**src/rtl/uart_cmd_ctrl_pkg.sv**
```systemverilog
// Shared definitions for the UART command controller: opcodes, FSM state
// encoding and the register-file addresses that hold the ALU operands.
package uart_cmd_ctrl_pkg;

  localparam logic [7:0] CMD_REG_WR  = 8'hAA;
  localparam logic [7:0] CMD_REG_RD  = 8'hBB;
  localparam logic [7:0] CMD_ALU_OP  = 8'hCC;
  localparam logic [7:0] CMD_ALU_NOP = 8'hDD;

  localparam int unsigned OPA_ADDR = 0;
  localparam int unsigned OPB_ADDR = 1;

  typedef enum logic [3:0] {
    ST_IDLE,
    ST_WR_ADDR,
    ST_WR_DATA,
    ST_RD_ADDR,
    ST_RD_WAIT,
    ST_OP_A,
    ST_OP_B,
    ST_ALU_FN,
    ST_ALU_WAIT,
    ST_TX_BYTE0,
    ST_TX_BYTE1
  } state_e;

endpackage

```
**src/rtl/uart_cmd_ctrl_if.sv**
```systemverilog
// Bundle of the controller's UART RX, register-file, ALU and TX FIFO signals.
// master = command controller, slave = surrounding system.
interface uart_cmd_ctrl_if #(
  parameter int DATA_WIDTH    = 8,
  parameter int ADDR_WIDTH    = 4,
  parameter int ALU_FUN_WIDTH = 4
) ();

  logic [DATA_WIDTH-1:0]    RX_P_DATA;
  logic                     RX_data_valid;
  logic                     parity_error;
  logic                     framing_error;

  logic [ADDR_WIDTH-1:0]    RF_Address;
  logic                     RF_WrEn;
  logic                     RF_RdEn;
  logic [DATA_WIDTH-1:0]    RF_WrData;
  logic [DATA_WIDTH-1:0]    RF_RdData;
  logic                     RF_RdData_valid;

  logic [ALU_FUN_WIDTH-1:0] ALU_FUN;
  logic                     ALU_EN;
  logic                     CLKG_EN;
  logic [2*DATA_WIDTH-1:0]  ALU_OUT;
  logic                     ALU_OUT_valid;

  logic [DATA_WIDTH-1:0]    TX_P_DATA;
  logic                     TX_D_VLD;
  logic                     FIFO_full;

  modport master (
    input  RX_P_DATA, RX_data_valid, parity_error, framing_error,
    output RF_Address, RF_WrEn, RF_RdEn, RF_WrData,
    input  RF_RdData, RF_RdData_valid,
    output ALU_FUN, ALU_EN, CLKG_EN,
    input  ALU_OUT, ALU_OUT_valid,
    output TX_P_DATA, TX_D_VLD,
    input  FIFO_full
  );

  modport slave (
    output RX_P_DATA, RX_data_valid, parity_error, framing_error,
    input  RF_Address, RF_WrEn, RF_RdEn, RF_WrData,
    output RF_RdData, RF_RdData_valid,
    input  ALU_FUN, ALU_EN, CLKG_EN,
    output ALU_OUT, ALU_OUT_valid,
    input  TX_P_DATA, TX_D_VLD,
    output FIFO_full
  );

endinterface

```
**src/rtl/uart_cmd_ctrl.sv**
```systemverilog
// UART command controller: decodes RX command frames into register-file and
// ALU operations and returns read/ALU results over the TX FIFO path.
module uart_cmd_ctrl
  import uart_cmd_ctrl_pkg::*;
#(
  parameter int DATA_WIDTH    = 8,
  parameter int ADDR_WIDTH    = 4,
  parameter int ALU_FUN_WIDTH = 4
) (
  input  logic            CLK,
  input  logic            RST,
  uart_cmd_ctrl_if.master bus
);

  state_e                   state_q,     state_d;
  logic [ADDR_WIDTH-1:0]    rf_addr_q,   rf_addr_d;
  logic [DATA_WIDTH-1:0]    rf_wrdata_q, rf_wrdata_d;
  logic                     rf_wren_q,   rf_wren_d;
  logic                     rf_rden_q,   rf_rden_d;
  logic [ALU_FUN_WIDTH-1:0] alu_fun_q,   alu_fun_d;
  logic                     alu_en_q,    alu_en_d;
  logic                     clkg_en_q,   clkg_en_d;
  logic [DATA_WIDTH-1:0]    tx_data_q,   tx_data_d;
  logic                     tx_vld_q,    tx_vld_d;
  logic [2*DATA_WIDTH-1:0]  res_q,       res_d;
  logic                     two_byte_q,  two_byte_d;

  logic                     rx_ok;
  logic                     rx_err;
  logic [DATA_WIDTH-1:0]    rx_byte;

  assign rx_byte = bus.RX_P_DATA;
  assign rx_ok   = bus.RX_data_valid & ~bus.parity_error & ~bus.framing_error;
  assign rx_err  = bus.RX_data_valid & (bus.parity_error | bus.framing_error);

  always_comb begin
    state_d     = state_q;
    rf_addr_d   = rf_addr_q;
    rf_wrdata_d = rf_wrdata_q;
    alu_fun_d   = alu_fun_q;
    clkg_en_d   = clkg_en_q;
    tx_data_d   = tx_data_q;
    res_d       = res_q;
    two_byte_d  = two_byte_q;
    rf_wren_d   = 1'b0;
    rf_rden_d   = 1'b0;
    alu_en_d    = 1'b0;
    tx_vld_d    = 1'b0;

    // A corrupted byte aborts whatever frame is in progress, from any state.
    if (rx_err) begin
      state_d   = ST_IDLE;
      clkg_en_d = 1'b0;
    end else begin
      case (state_q)
        ST_IDLE: begin
          clkg_en_d = 1'b0;
          if (rx_ok) begin
            case (rx_byte)
              DATA_WIDTH'(CMD_REG_WR):  state_d = ST_WR_ADDR;
              DATA_WIDTH'(CMD_REG_RD):  state_d = ST_RD_ADDR;
              DATA_WIDTH'(CMD_ALU_OP):  state_d = ST_OP_A;
              DATA_WIDTH'(CMD_ALU_NOP): state_d = ST_ALU_FN;
              default:                  state_d = ST_IDLE;
            endcase
          end
        end
        ST_WR_ADDR: begin
          if (rx_ok) begin
            rf_addr_d = rx_byte[ADDR_WIDTH-1:0];
            state_d   = ST_WR_DATA;
          end
        end
        ST_WR_DATA: begin
          if (rx_ok) begin
            rf_wrdata_d = rx_byte;
            rf_wren_d   = 1'b1;
            state_d     = ST_IDLE;
          end
        end
        ST_RD_ADDR: begin
          if (rx_ok) begin
            rf_addr_d = rx_byte[ADDR_WIDTH-1:0];
            rf_rden_d = 1'b1;
            state_d   = ST_RD_WAIT;
          end
        end
        ST_RD_WAIT: begin
          if (bus.RF_RdData_valid) begin
            res_d      = {{DATA_WIDTH{1'b0}}, bus.RF_RdData};
            two_byte_d = 1'b0;
            state_d    = ST_TX_BYTE0;
          end
        end
        ST_OP_A: begin
          if (rx_ok) begin
            rf_addr_d   = ADDR_WIDTH'(OPA_ADDR);
            rf_wrdata_d = rx_byte;
            rf_wren_d   = 1'b1;
            state_d     = ST_OP_B;
          end
        end
        ST_OP_B: begin
          if (rx_ok) begin
            rf_addr_d   = ADDR_WIDTH'(OPB_ADDR);
            rf_wrdata_d = rx_byte;
            rf_wren_d   = 1'b1;
            state_d     = ST_ALU_FN;
          end
        end
        ST_ALU_FN: begin
          // Gate enable and ALU enable rise together so ALU_EN never sees a stopped clock.
          if (rx_ok) begin
            alu_fun_d = rx_byte[ALU_FUN_WIDTH-1:0];
            clkg_en_d = 1'b1;
            alu_en_d  = 1'b1;
            state_d   = ST_ALU_WAIT;
          end
        end
        ST_ALU_WAIT: begin
          if (bus.ALU_OUT_valid) begin
            res_d      = bus.ALU_OUT;
            two_byte_d = 1'b1;
            clkg_en_d  = 1'b0;
            state_d    = ST_TX_BYTE0;
          end
        end
        ST_TX_BYTE0: begin
          if (!bus.FIFO_full) begin
            tx_data_d = res_q[DATA_WIDTH-1:0];
            tx_vld_d  = 1'b1;
            state_d   = two_byte_q ? ST_TX_BYTE1 : ST_IDLE;
          end
        end
        ST_TX_BYTE1: begin
          if (!bus.FIFO_full) begin
            tx_data_d = res_q[2*DATA_WIDTH-1:DATA_WIDTH];
            tx_vld_d  = 1'b1;
            state_d   = ST_IDLE;
          end
        end
        default: state_d = ST_IDLE;
      endcase
    end
  end

  always_ff @(posedge CLK or posedge RST) begin
    if (RST) begin
      state_q     <= ST_IDLE;
      rf_addr_q   <= '0;
      rf_wrdata_q <= '0;
      rf_wren_q   <= 1'b0;
      rf_rden_q   <= 1'b0;
      alu_fun_q   <= '0;
      alu_en_q    <= 1'b0;
      clkg_en_q   <= 1'b0;
      tx_data_q   <= '0;
      tx_vld_q    <= 1'b0;
      res_q       <= '0;
      two_byte_q  <= 1'b0;
    end else begin
      state_q     <= state_d;
      rf_addr_q   <= rf_addr_d;
      rf_wrdata_q <= rf_wrdata_d;
      rf_wren_q   <= rf_wren_d;
      rf_rden_q   <= rf_rden_d;
      alu_fun_q   <= alu_fun_d;
      alu_en_q    <= alu_en_d;
      clkg_en_q   <= clkg_en_d;
      tx_data_q   <= tx_data_d;
      tx_vld_q    <= tx_vld_d;
      res_q       <= res_d;
      two_byte_q  <= two_byte_d;
    end
  end

  assign bus.RF_Address = rf_addr_q;
  assign bus.RF_WrData  = rf_wrdata_q;
  assign bus.RF_WrEn    = rf_wren_q;
  assign bus.RF_RdEn    = rf_rden_q;
  assign bus.ALU_FUN    = alu_fun_q;
  assign bus.ALU_EN     = alu_en_q;
  assign bus.CLKG_EN    = clkg_en_q;
  assign bus.TX_P_DATA  = tx_data_q;
  assign bus.TX_D_VLD   = tx_vld_q;

endmodule

```
**src/flat_wrapper.sv**
```systemverilog
// flat-port wrapper written by rule: the top's interface ports become plain ports
module uart_cmd_ctrl_flat import uart_cmd_ctrl_pkg::*;
#(
  parameter int DATA_WIDTH    = 8,
  parameter int ADDR_WIDTH    = 4,
  parameter int ALU_FUN_WIDTH = 4
)
  (CLK, RST, bus_RX_P_DATA, bus_RX_data_valid, bus_parity_error, bus_framing_error, bus_RF_Address, bus_RF_WrEn, bus_RF_RdEn, bus_RF_WrData, bus_RF_RdData, bus_RF_RdData_valid, bus_ALU_FUN, bus_ALU_EN, bus_CLKG_EN, bus_ALU_OUT, bus_ALU_OUT_valid, bus_TX_P_DATA, bus_TX_D_VLD, bus_FIFO_full);
  uart_cmd_ctrl_if #(.DATA_WIDTH(DATA_WIDTH), .ADDR_WIDTH(ADDR_WIDTH), .ALU_FUN_WIDTH(ALU_FUN_WIDTH)) bus_i ();
  input  logic CLK;
  input  logic RST;
  input wire logic [$bits(bus_i.RX_P_DATA)-1:0] bus_RX_P_DATA;
  input wire logic [$bits(bus_i.RX_data_valid)-1:0] bus_RX_data_valid;
  input wire logic [$bits(bus_i.parity_error)-1:0] bus_parity_error;
  input wire logic [$bits(bus_i.framing_error)-1:0] bus_framing_error;
  output wire logic [$bits(bus_i.RF_Address)-1:0] bus_RF_Address;
  output wire logic [$bits(bus_i.RF_WrEn)-1:0] bus_RF_WrEn;
  output wire logic [$bits(bus_i.RF_RdEn)-1:0] bus_RF_RdEn;
  output wire logic [$bits(bus_i.RF_WrData)-1:0] bus_RF_WrData;
  input wire logic [$bits(bus_i.RF_RdData)-1:0] bus_RF_RdData;
  input wire logic [$bits(bus_i.RF_RdData_valid)-1:0] bus_RF_RdData_valid;
  output wire logic [$bits(bus_i.ALU_FUN)-1:0] bus_ALU_FUN;
  output wire logic [$bits(bus_i.ALU_EN)-1:0] bus_ALU_EN;
  output wire logic [$bits(bus_i.CLKG_EN)-1:0] bus_CLKG_EN;
  input wire logic [$bits(bus_i.ALU_OUT)-1:0] bus_ALU_OUT;
  input wire logic [$bits(bus_i.ALU_OUT_valid)-1:0] bus_ALU_OUT_valid;
  output wire logic [$bits(bus_i.TX_P_DATA)-1:0] bus_TX_P_DATA;
  output wire logic [$bits(bus_i.TX_D_VLD)-1:0] bus_TX_D_VLD;
  input wire logic [$bits(bus_i.FIFO_full)-1:0] bus_FIFO_full;
  assign bus_i.RX_P_DATA = bus_RX_P_DATA;
  assign bus_i.RX_data_valid = bus_RX_data_valid;
  assign bus_i.parity_error = bus_parity_error;
  assign bus_i.framing_error = bus_framing_error;
  assign bus_RF_Address = bus_i.RF_Address;
  assign bus_RF_WrEn = bus_i.RF_WrEn;
  assign bus_RF_RdEn = bus_i.RF_RdEn;
  assign bus_RF_WrData = bus_i.RF_WrData;
  assign bus_i.RF_RdData = bus_RF_RdData;
  assign bus_i.RF_RdData_valid = bus_RF_RdData_valid;
  assign bus_ALU_FUN = bus_i.ALU_FUN;
  assign bus_ALU_EN = bus_i.ALU_EN;
  assign bus_CLKG_EN = bus_i.CLKG_EN;
  assign bus_i.ALU_OUT = bus_ALU_OUT;
  assign bus_i.ALU_OUT_valid = bus_ALU_OUT_valid;
  assign bus_TX_P_DATA = bus_i.TX_P_DATA;
  assign bus_TX_D_VLD = bus_i.TX_D_VLD;
  assign bus_i.FIFO_full = bus_FIFO_full;
  uart_cmd_ctrl #(.DATA_WIDTH(DATA_WIDTH), .ADDR_WIDTH(ADDR_WIDTH), .ALU_FUN_WIDTH(ALU_FUN_WIDTH)) u_core (.CLK(CLK), .RST(RST), .bus(bus_i));
endmodule
```
**config.mk**
```make
export PLATFORM = asap7
export DESIGN_NAME = uart_cmd_ctrl_flat
export DESIGN_NICKNAME = d
export VERILOG_FILES = /design/src/rtl/uart_cmd_ctrl_pkg.sv /design/src/rtl/uart_cmd_ctrl_if.sv /design/src/rtl/uart_cmd_ctrl.sv /design/src/flat_wrapper.sv
export SDC_FILE = /design/constraint.sdc
export NUM_CORES = 1
export LEC_CHECK = 0
export ABC_AREA = 1
export BUFFER_PORTS_ARGS = -buffer_cell BUFx3_ASAP7_75t_R
export CAP_MARGIN = 40
export CORE_ASPECT_RATIO = 1.4
export CORE_MARGIN = 1.5
export CORE_UTILIZATION = 45
export CORNER = WC
export DETAILED_ROUTE_END_ITERATION = 7
export GPL_TIMING_DRIVEN = 0
export MAX_ROUTING_LAYER = M5
export PLACE_DENSITY = 0.74
export REMOVE_ABC_BUFFERS = 1
export SLEW_MARGIN = 20
export SYNTH_ARGS = -nofsm -noshare
export SYNTH_HDL_FRONTEND = slang
export SYNTH_SLANG_ARGS = --single-unit
export TNS_END_PERCENT = 1
```
**constraint.sdc**
```tcl
# times in ps, capacitances in fF
create_clock -name CLK -period 430 [get_ports CLK]
set_input_delay 107.5 -clock CLK [delete_from_list [all_inputs] [get_ports CLK]]
set_output_delay 107.5 -clock CLK [all_outputs]
set_load 2 [all_outputs]
```
### After elaboration in Yosys (flattened, before gate mapping)

Cells that the tools add are included.

| cells by class | value |
|---|---|
| $add $sub $neg | 0 |
| multiply operators | 0 |
| div/mod/pow operators | 0 |
| $lt $le $gt $ge | 0 |
| equal/unequal tests | 32 |
| shift-type cells | 0 |
| mux-type cells | 41 |
| bitwise logic cells | 7 |
| reduce and logical (&&, ||, !) cells | 15 |

Operator list:

| kind | count |
|---|---|
| 2-to-1 mux 4 bit | 15 |
| case mux 4 bit (11 select lines) | 1 |
| == test 8 bit, second input constant | 4 |
| 2-to-1 mux 16 bit | 2 |
| case mux 16 bit (2 select lines) | 1 |
| inequality test 3 x 1 -> 1 bit, second input constant | 7 |
| == test 4 x 3 -> 1 bit, second input constant | 4 |
| 2-to-1 mux 8 bit | 2 |
| case mux 8 bit (2 select lines) | 1 |
| 2-to-1 mux 1 bit | 15 |
| == test 4 bit, second input constant | 3 |
| inequality test 3 x 2 -> 1 bit, second input constant | 4 |
| case mux 3 bit (4 select lines) | 1 |
| case mux 4 bit (3 select lines) | 1 |
| AND reduction 11 bit | 1 |
| AND reduction 3 bit | 3 |
| == test 4 x 2 -> 1 bit, second input constant | 2 |
| inequality test 2 bit, second input constant | 4 |
| AND reduction 4 bit | 2 |
| inequality test 2 x 1 -> 1 bit, second input constant | 3 |
| AND reduction 5 bit | 1 |
| == test 4 x 1 -> 1 bit, second input constant | 1 |
| logical NOT 4 bit | 1 |
| nonzero test 2 bit | 2 |
| other kinds (9) | 14 |

| word-level totals | value |
|---|---|
| bits in registers | 50 |
| bits in latches | 0 |
| RAM bits | 0 |
| bits in read-only memories | 0 |
| bits of input ports | 40 |
| output and inout port bits | 29 |
| memories kept | 0 |

### Logic depth before layout (Yosys ltp)

Gate-level depths: netlist (run 1).

| logic depth | value |
|---|---|
| depth in word-level cells | 6 |
| gate-level depth with buffers | 10 |
| gate-level depth less buffers | 7 |

### Least setup slack after synthesis (run 1)

Ideal clock, no wire load.

| timing | value |
|---|---|
| kind | register to register |
| start point | register u_core.state_q[0] |
| end point | register u_core.state_q[0] |
| library setup time | 38.6 ps |
| arrival time | 390.0 ps |
| data required time | 391.4 ps |
| slack | 1.4 ps |
| cell stages (with the launch flop) | 9 |
| path buffers | 1 |
| path through | DFFASRHQNx1 > NAND2x1 > INVx1 > BUFx2 > AOI21x1 > AOI21x1 > AOI21x1 > NAND2x1 > OAI21x1 |

| between the ends | value |
|---|---|
| word-level cells in the longest chain between the ends | 3 |
| elaborated cells on any way between the ends | 25 |
| classes of those cells | 21 x eq/ne; 2 x mux; 2 x reduce/logical |

RTL lines:

| item | RTL line | RTL |
|---|---|---|
| start: declaration | uart_cmd_ctrl.sv:15 | `state_e state_q, state_d;` |
| start signal: assignment | uart_cmd_ctrl.sv:162 | `state_q <= state_d;` |
| == test 4 x 3 -> 1 bit, or another cell as far along | uart_cmd_ctrl.sv:55 | `case (state_q)` |
| inequality test 3 x 1 -> 1 bit (no line), or another cell as far along | n/a |  |
| AND reduction 11 bit (no line) / 2-to-1 mux 4 bit (equally long branches) | n/a |  |

Several ways; a longest one is shown, not always the timed one.
A chain may end at the register's enable or synchronous reset.

### Final worst setup path (run 1)

| timing | value |
|---|---|
| start point | register u_core.state_q[3] |
| end point | register u_core.res_q[13] |

| between the ends | value |
|---|---|
| word-level cells in the longest chain between the ends | 3 |
| elaborated cells on any way between the ends | 7 |
| classes of those cells | 4 x eq/ne; 1 x mux; 2 x reduce/logical |

RTL lines:

| item | RTL line | RTL |
|---|---|---|
| == test 4 bit / == test 4 x 3 -> 1 bit (equally long branches) | uart_cmd_ctrl.sv:55 |  |
| inequality test 2 bit (no line) / nonzero test 2 bit (equally long branches) | n/a |  |
| AND reduction 4 bit (no line) | n/a |  |
| end signal: assignment | uart_cmd_ctrl.sv:172 | `res_q <= res_d;` |
| end: declaration | uart_cmd_ctrl.sv:25 | `logic [2*DATA_WIDTH-1:0] res_q, res_d;` |

Several ways; a longest one is shown, not always the timed one.

==> results of run 1 <==
[logic make-up after synthesis]
group | Yosys count | share of synthesized area
and+or+nand+nor | 100 | 0.228
AOI/OAI and AO/OA | 86 | 0.216
buffers and inverters | 71 | 0.100
DFF | 50 | 0.450
xor gates and xnor gates | 1 | 0.00381
other | 1 | 0.00104
[power groups by stage]
stage | Sequential [W] | Clock, W | Combinational (W)
after floorplan | 0.000113 | 0 | 0.0000430
after CTS | 0.000112 | 0.0000571 | 0.0000625
after global placement | 0.000115 | 0 | 0.0000599
after detailed placement | 0.000115 | 0 | 0.0000618
after global routing | 0.000113 | 0.0000602 | 0.0000661
final | 0.000112 | 0.0000562 | 0.0000622
[area by class of cell]
type,count,area [um2]
Clock inverter,1,0.0729
Fill cell,513,35.8
Inverter,62,2.87
Sequential cell,50,19.0
Timing Repair Buffer,87,7.93
Tie cell,50,2.19
Tap cell,82,2.39
Clock buffer,6,0.685
Multi-Input combinational cell,187,19.3
[through the flow]
stage               utilization  TNS (ps)
floorplan                     -      -578
global placement          0.567     -1644
detailed placement        0.576     -1395
CTS                       0.596     -4.94
global route              0.603      -158
finish                    0.603         0
[per-layer routing]
layer  wire, um  part of all wire
M3          392              0.50
M5           49             0.063
M4           50             0.064
M6            0                 0
M7            0                 0
M2          286              0.37
[timing repair]
action	4_1_cts	5_1_grt
gates cloned	0	0
pin swaps	5	1
resized for setup	6	3
setup endpoints to repair	37	24
setup buffers	10	6
[layout by cell type, fill, tap and decap left out, drive strengths merged]
cell type	instances
BUF	93
NOR3	2
OA211	1
OA21	11
AND4	3
INV	63
AND3	15
DFFASRHQN	50
NOR2	12
TIEHI	50
AND2	3
OAI21	40
AO21	27
AOI21	7
OR3	5
NAND3	2
NAND2	56
XNOR2	1
OR2	2
[state kept, by name, summed over array words and instances, names as in the netlist]
signal                 cells
u_core.bus.ALU_FUN         4
u_core.bus.ALU_EN          1
u_core.bus.TX_P_DATA       8
u_core.res_q              16
u_core.two_byte_q          1
u_core.bus.RF_WrData       8
u_core.bus.RF_RdEn         1
u_core.bus.TX_D_VLD        1
u_core.bus.RF_WrEn         1
u_core.bus.CLKG_EN         1
u_core.state_q             4
u_core.bus.RF_Address      4
[worst paths after layout]
kind	start	endpoint	slack, ps	depth (start not counted)
worst max-delay path	u_core.state_q[3]	u_core.res_q[13]	0.005	8
worst min-delay path	RST	u_core.bus.TX_D_VLD	22	2
worst max register to register	u_core.state_q[3]	u_core.res_q[13]	0.005	8
worst min register to register	u_core.bus.RF_WrData[5]	u_core.bus.RF_WrData[5]	81	1
max in group asynchronous	RST	u_core.bus.RF_RdEn	299	4
min in group CLK	bus_ALU_OUT[15]	u_core.res_q[15]	42	3
[worst max-delay path, cell delays in order (launching register included)]
cell and delay [ps]:
DFFASRHQNx1 100, BUFx6f 41, INVx6 15, NAND2x2 21, AO21x2 57, NOR2x2 31, AND2x6 64, NAND2x2 42
OAI21x1 25
==> impl_metrics.ini, run 1 <==
[pwr]
internal_power_w = 0.000159
p_sw_frac = 0.310
p_switching_w = 0.0000714
power_density_mw_per_mm2 = 4240
vdd_drop_max_uv = 1330
p_comb_frac = 0.270
power_frac_seq = 0.486
p_clk_frac = 0.244
p_total_w = 0.000231
leakage_nw = 606

[die]
core-area_um2 = 90.3
pin_count = 69
die_w_um = 11.2
num_rows = 41
die_h_um = 14.4
start_util = 0.466
die_area_um2 = 161

[global_route]
grt_use_total = 0.0791
grt-ovfl-total = 0
m4_usage = 0.0148
grt_use_m2 = 0.130
grt_pass1_vias = 2795
grt_max_degree = 25
grt_most_used_layer = M2
grt_pass1_wl_mm = 1.28
grtUsagem3 = 0.122

[synth]
ys_async_sr_fraction = 1.00
yosysSeqAreaShare = 0.450
synth_cell_types = 28
syn_inst = 309
yosys-top-cells-area = DFFASRHQNx1 (45%), OAI21x1 (11%), NAND2x1 (11%)
yosysTopAreaCell = DFFASRHQNx1
synth_seq_cells = 50
netlist_top_cells_count = INVx1 (58), NAND2x1 (51), DFFASRHQNx1 (50)
synth_top_area_share = 0.450
synth.most_common_cell = INVx1
yosys_warnings = 1
syn_avg_cell_area_um2 = 0.136
netlist_area_um2 = 42.1
synthFlopType = DFFASRHQNx1

[min_path]
hp-class = input pin to asynchronous set/reset pin

[outcome]
status = complete, no violations

[place]
place_congestion = 0.551
portBuffers = 68
dp_slack_ps = -68.8
dpl-instance-area_um2 = 52.0
placedCellCount = 503
dp_hpwl_um = 637

[layout]
drive_above_1_share = 0.300
final_area_um2 = 54.4
final_nets = 483
fin_cells = 525
diodes = 0
area_growth_pct = 29.3

[cts]
htreeDepth = 2
ctsHoldBuffers = 0
cts_num_sinks = 50
clockBufferDepth = 2
cts_made_buffers = 5
clk_latency_ps = 84
cts_tree = done
clk_pin_slew_ps = 41
root_buffer = BUFx4

[timing]
fin_ws_ps = 0.00488
relSlewSlack = 0.726
report.final.slew_viol_count = 0
rsz0062_at_grt = yes
hold_violations = 0
worst_slew_pin_slew_ps = 87.8
clock_skew_ps = 5.75
period_share = 1.00
holdWs_ps = 22.2
final.min_clock_period_ps = 430
setup_viol = 0
fmax_mhz = 2330

[route]
wl_per_cell_um = 1.48
viasPerCell = 5.50
drtIter0Drc = 53
routed_wl_um = 779
vias = 2889
firstDrtPassIters = 3
ant_nets = 0
remaining_drc_errors = 0

[setup_path]
crit_type = register to register
end_kind = register
required_ps = 483
arrival_ps = 483
start_kind = register
crit_fanout = 18

[job]
cap_violations = 0
Note: power is estimated with default switching activity, not from simulation.
==> inputs of run 2 (changes only) <==
--- a/config.mk
+++ b/config.mk
@@ -10,12 +10,12 @@
 export CAP_MARGIN = 40
 export CORE_ASPECT_RATIO = 1.4
 export CORE_MARGIN = 1.5
-export CORE_UTILIZATION = 45
+export CORE_UTILIZATION = 50
 export CORNER = WC
 export DETAILED_ROUTE_END_ITERATION = 7
 export GPL_TIMING_DRIVEN = 0
 export MAX_ROUTING_LAYER = M5
-export PLACE_DENSITY = 0.74
+export PLACE_DENSITY = 0.88
 export REMOVE_ABC_BUFFERS = 1
 export SLEW_MARGIN = 20
 export SYNTH_ARGS = -nofsm -noshare
==> run 2 against run 1 <==
Register-to-register slack about the same. Count of clock-buffer cells in the layout increased by 2. Via count increased by 4.9%. Die area decreased by 7.7%. Clock power increased by 1%. Largest power group unchanged. Highest routed layer unchanged. Critical path depth decreased by 1. Wire length increased by 4.4%. Power increased by 0.60%. Core utilization increased by 6.8 points. Critical path type unchanged. Critical endpoint is now u_core.bus.TX_P_DATA[5].
==> impl_metrics.ini, run 2 (synthesis results as in run 1) <==
[global_route]
grt_most_used_layer = M2
grt_pass1_vias = 3005
grt_use_m2 = 0.144
grt_pass1_wl_mm = 1.37
grtUsagem3 = 0.143
grt-ovfl-total = 0
grt_use_total = 0.0910
m4_usage = 0.0218
grt_max_degree = 25

[layout]
fin_cells = 521
largest_reg_flops = 16
final_nets = 482
diodes = 0
drive_above_1_share = 0.302
layout_common_cells = BUFx3 (73), INVx1 (56), DFFASRHQNx1 (50), TIEHIx1 (50), NAND2x1 (46)
largest_register = u_core.res_q
area_growth_pct = 29.7
final_common_cell = BUFx3

[timing]
rsz0062_at_grt = yes
period_share = 1.00
hold_violations = 0
relSlewSlack = 0.531
worst_slew_pin_slew_ps = 150
final.min_clock_period_ps = 430
report.final.slew_viol_count = 0
fmax_mhz = 2330
fin_ws_ps = 0.212
clock_skew_ps = 9.87
setup_viol = 0

[die]
start_util = 0.518
num_rows = 39
die_h_um = 13.9
die_w_um = 10.8
core-area_um2 = 81.3
die_area_um2 = 149
pin_count = 69

[min_path]
hp-class = input pin to asynchronous set/reset pin

[setup_path]
crit_type = register to register
path_cells = INVx2, NAND2x2, AOI21x1, INVx1, OR3x2, BUFx6f, OAI21x1
start_kind = register
arrival_ps = 487
timing.rr.start = u_core.state_q[1]
slowest_stage = DFFASRHQNx1
crit_fanout = 11
end_kind = register
setup.worst_path.start = u_core.state_q[1]
required_ps = 488
cpPeakStageDelay_ps = 131

[cts]
cts_num_sinks = 50
cts_made_buffers = 5
clk_pin_slew_ps = 67
htreeDepth = 2
clockBufferDepth = 2
clk_latency_ps = 85
cts_tree = done
root_buffer = BUFx2

[job]
cap_violations = 0

[place]
dp_hpwl_um = 661
dp_slack_ps = -69.4
portBuffers = 68
placedCellCount = 499
place_congestion = 0.565

[route]
wl_per_cell_um = 1.56
remaining_drc_errors = 0
drtIter0Drc = 46
viasPerCell = 5.82
wl_m3_um = 417
vias = 3032
m2_length_um = 281
wl_m4_um = 60
routed_wl_um = 813
ant_nets = 0
firstDrtPassIters = 2

[pwr]
vdd_drop_max_uv = 1570
leakage_nw = 625
p_total_w = 0.000232
power_density_mw_per_mm2 = 4250

[outcome]
status = complete, no violations
-- run 2: path summary, 6_finish.rpt --
path / endpoint / slack, ps / cells past startpoint
max: u_core.bus.TX_P_DATA[5] / 0.2 / 7
min: u_core.bus.TX_P_DATA[4] / 19 / 2
max reg2reg: u_core.bus.TX_P_DATA[5] / 0.2 / 7
min reg2reg: u_core.bus.RF_WrData[0] / 79 / 1
max in group asynchronous: u_core.bus.RF_WrData[2] / 280 / 4
min in group CLK: u_core.res_q[8] / 35 / 3
-- run 2: through the flow --
stage	util	hold WS (ps)	cell area, um2	TNS [ps]
after floorplan	-	78.9	42.8	-578
after global placement	0.628	81.4	51.1	-1585
after detailed placement	0.637	82.7	51.8	-1397
after CTS	0.667	18.2	54.2	-0.795
after global routing	0.671	13.6	54.6	-148
final	0.671	19.0	54.6	0
-- run 2: timing repair --
item / 4_1_cts / 5_1_grt
setup endpoints to repair: 38 / 28
setup buffers: 15 / 0
hold buffers: 0 / 0
gates resized for setup: 6 / 6
pin swaps: 3 / 3
endpoints found under the hold margin: 0 / 0
-- run 2: metal layers --
layer,up-vias,share of wire
M2,1632,0.35
M3,170,0.51
M4,44,0.074
M1,1186,-
M5,0,0.065
M7,-,0
M6,0,0
-- run 2: power breakdown --
group          total (W)  internal (W)  leakage, nW  switching [W]
combinational  0.0000627     0.0000329          497      0.0000294
sequential      0.000112      0.000102          115     0.00000998
clock          0.0000570     0.0000249         13.2      0.0000321
total           0.000232      0.000160          625      0.0000714
-- run 2: area by class of cell --
class                           instances  area [um2]
Sequential cell                        50        19.0
Timing Repair Buffer                   86        8.09
Fill cell                             439        26.7
Tap cell                               78        2.27
Multi-Input combinational cell        187        19.4
Tie cell                               50        2.19
Inverter                               62        2.87
Clock buffer                            8       0.816
-- run 2: critical path, delay by kind of cell (launching register included) --
kind / cells / cell delay (ps)
DFF: 1 / 131
and+or+nand+nor: 2 / 120
buffers and inverters: 3 / 96
AOI/OAI and AO/OA: 2 / 51
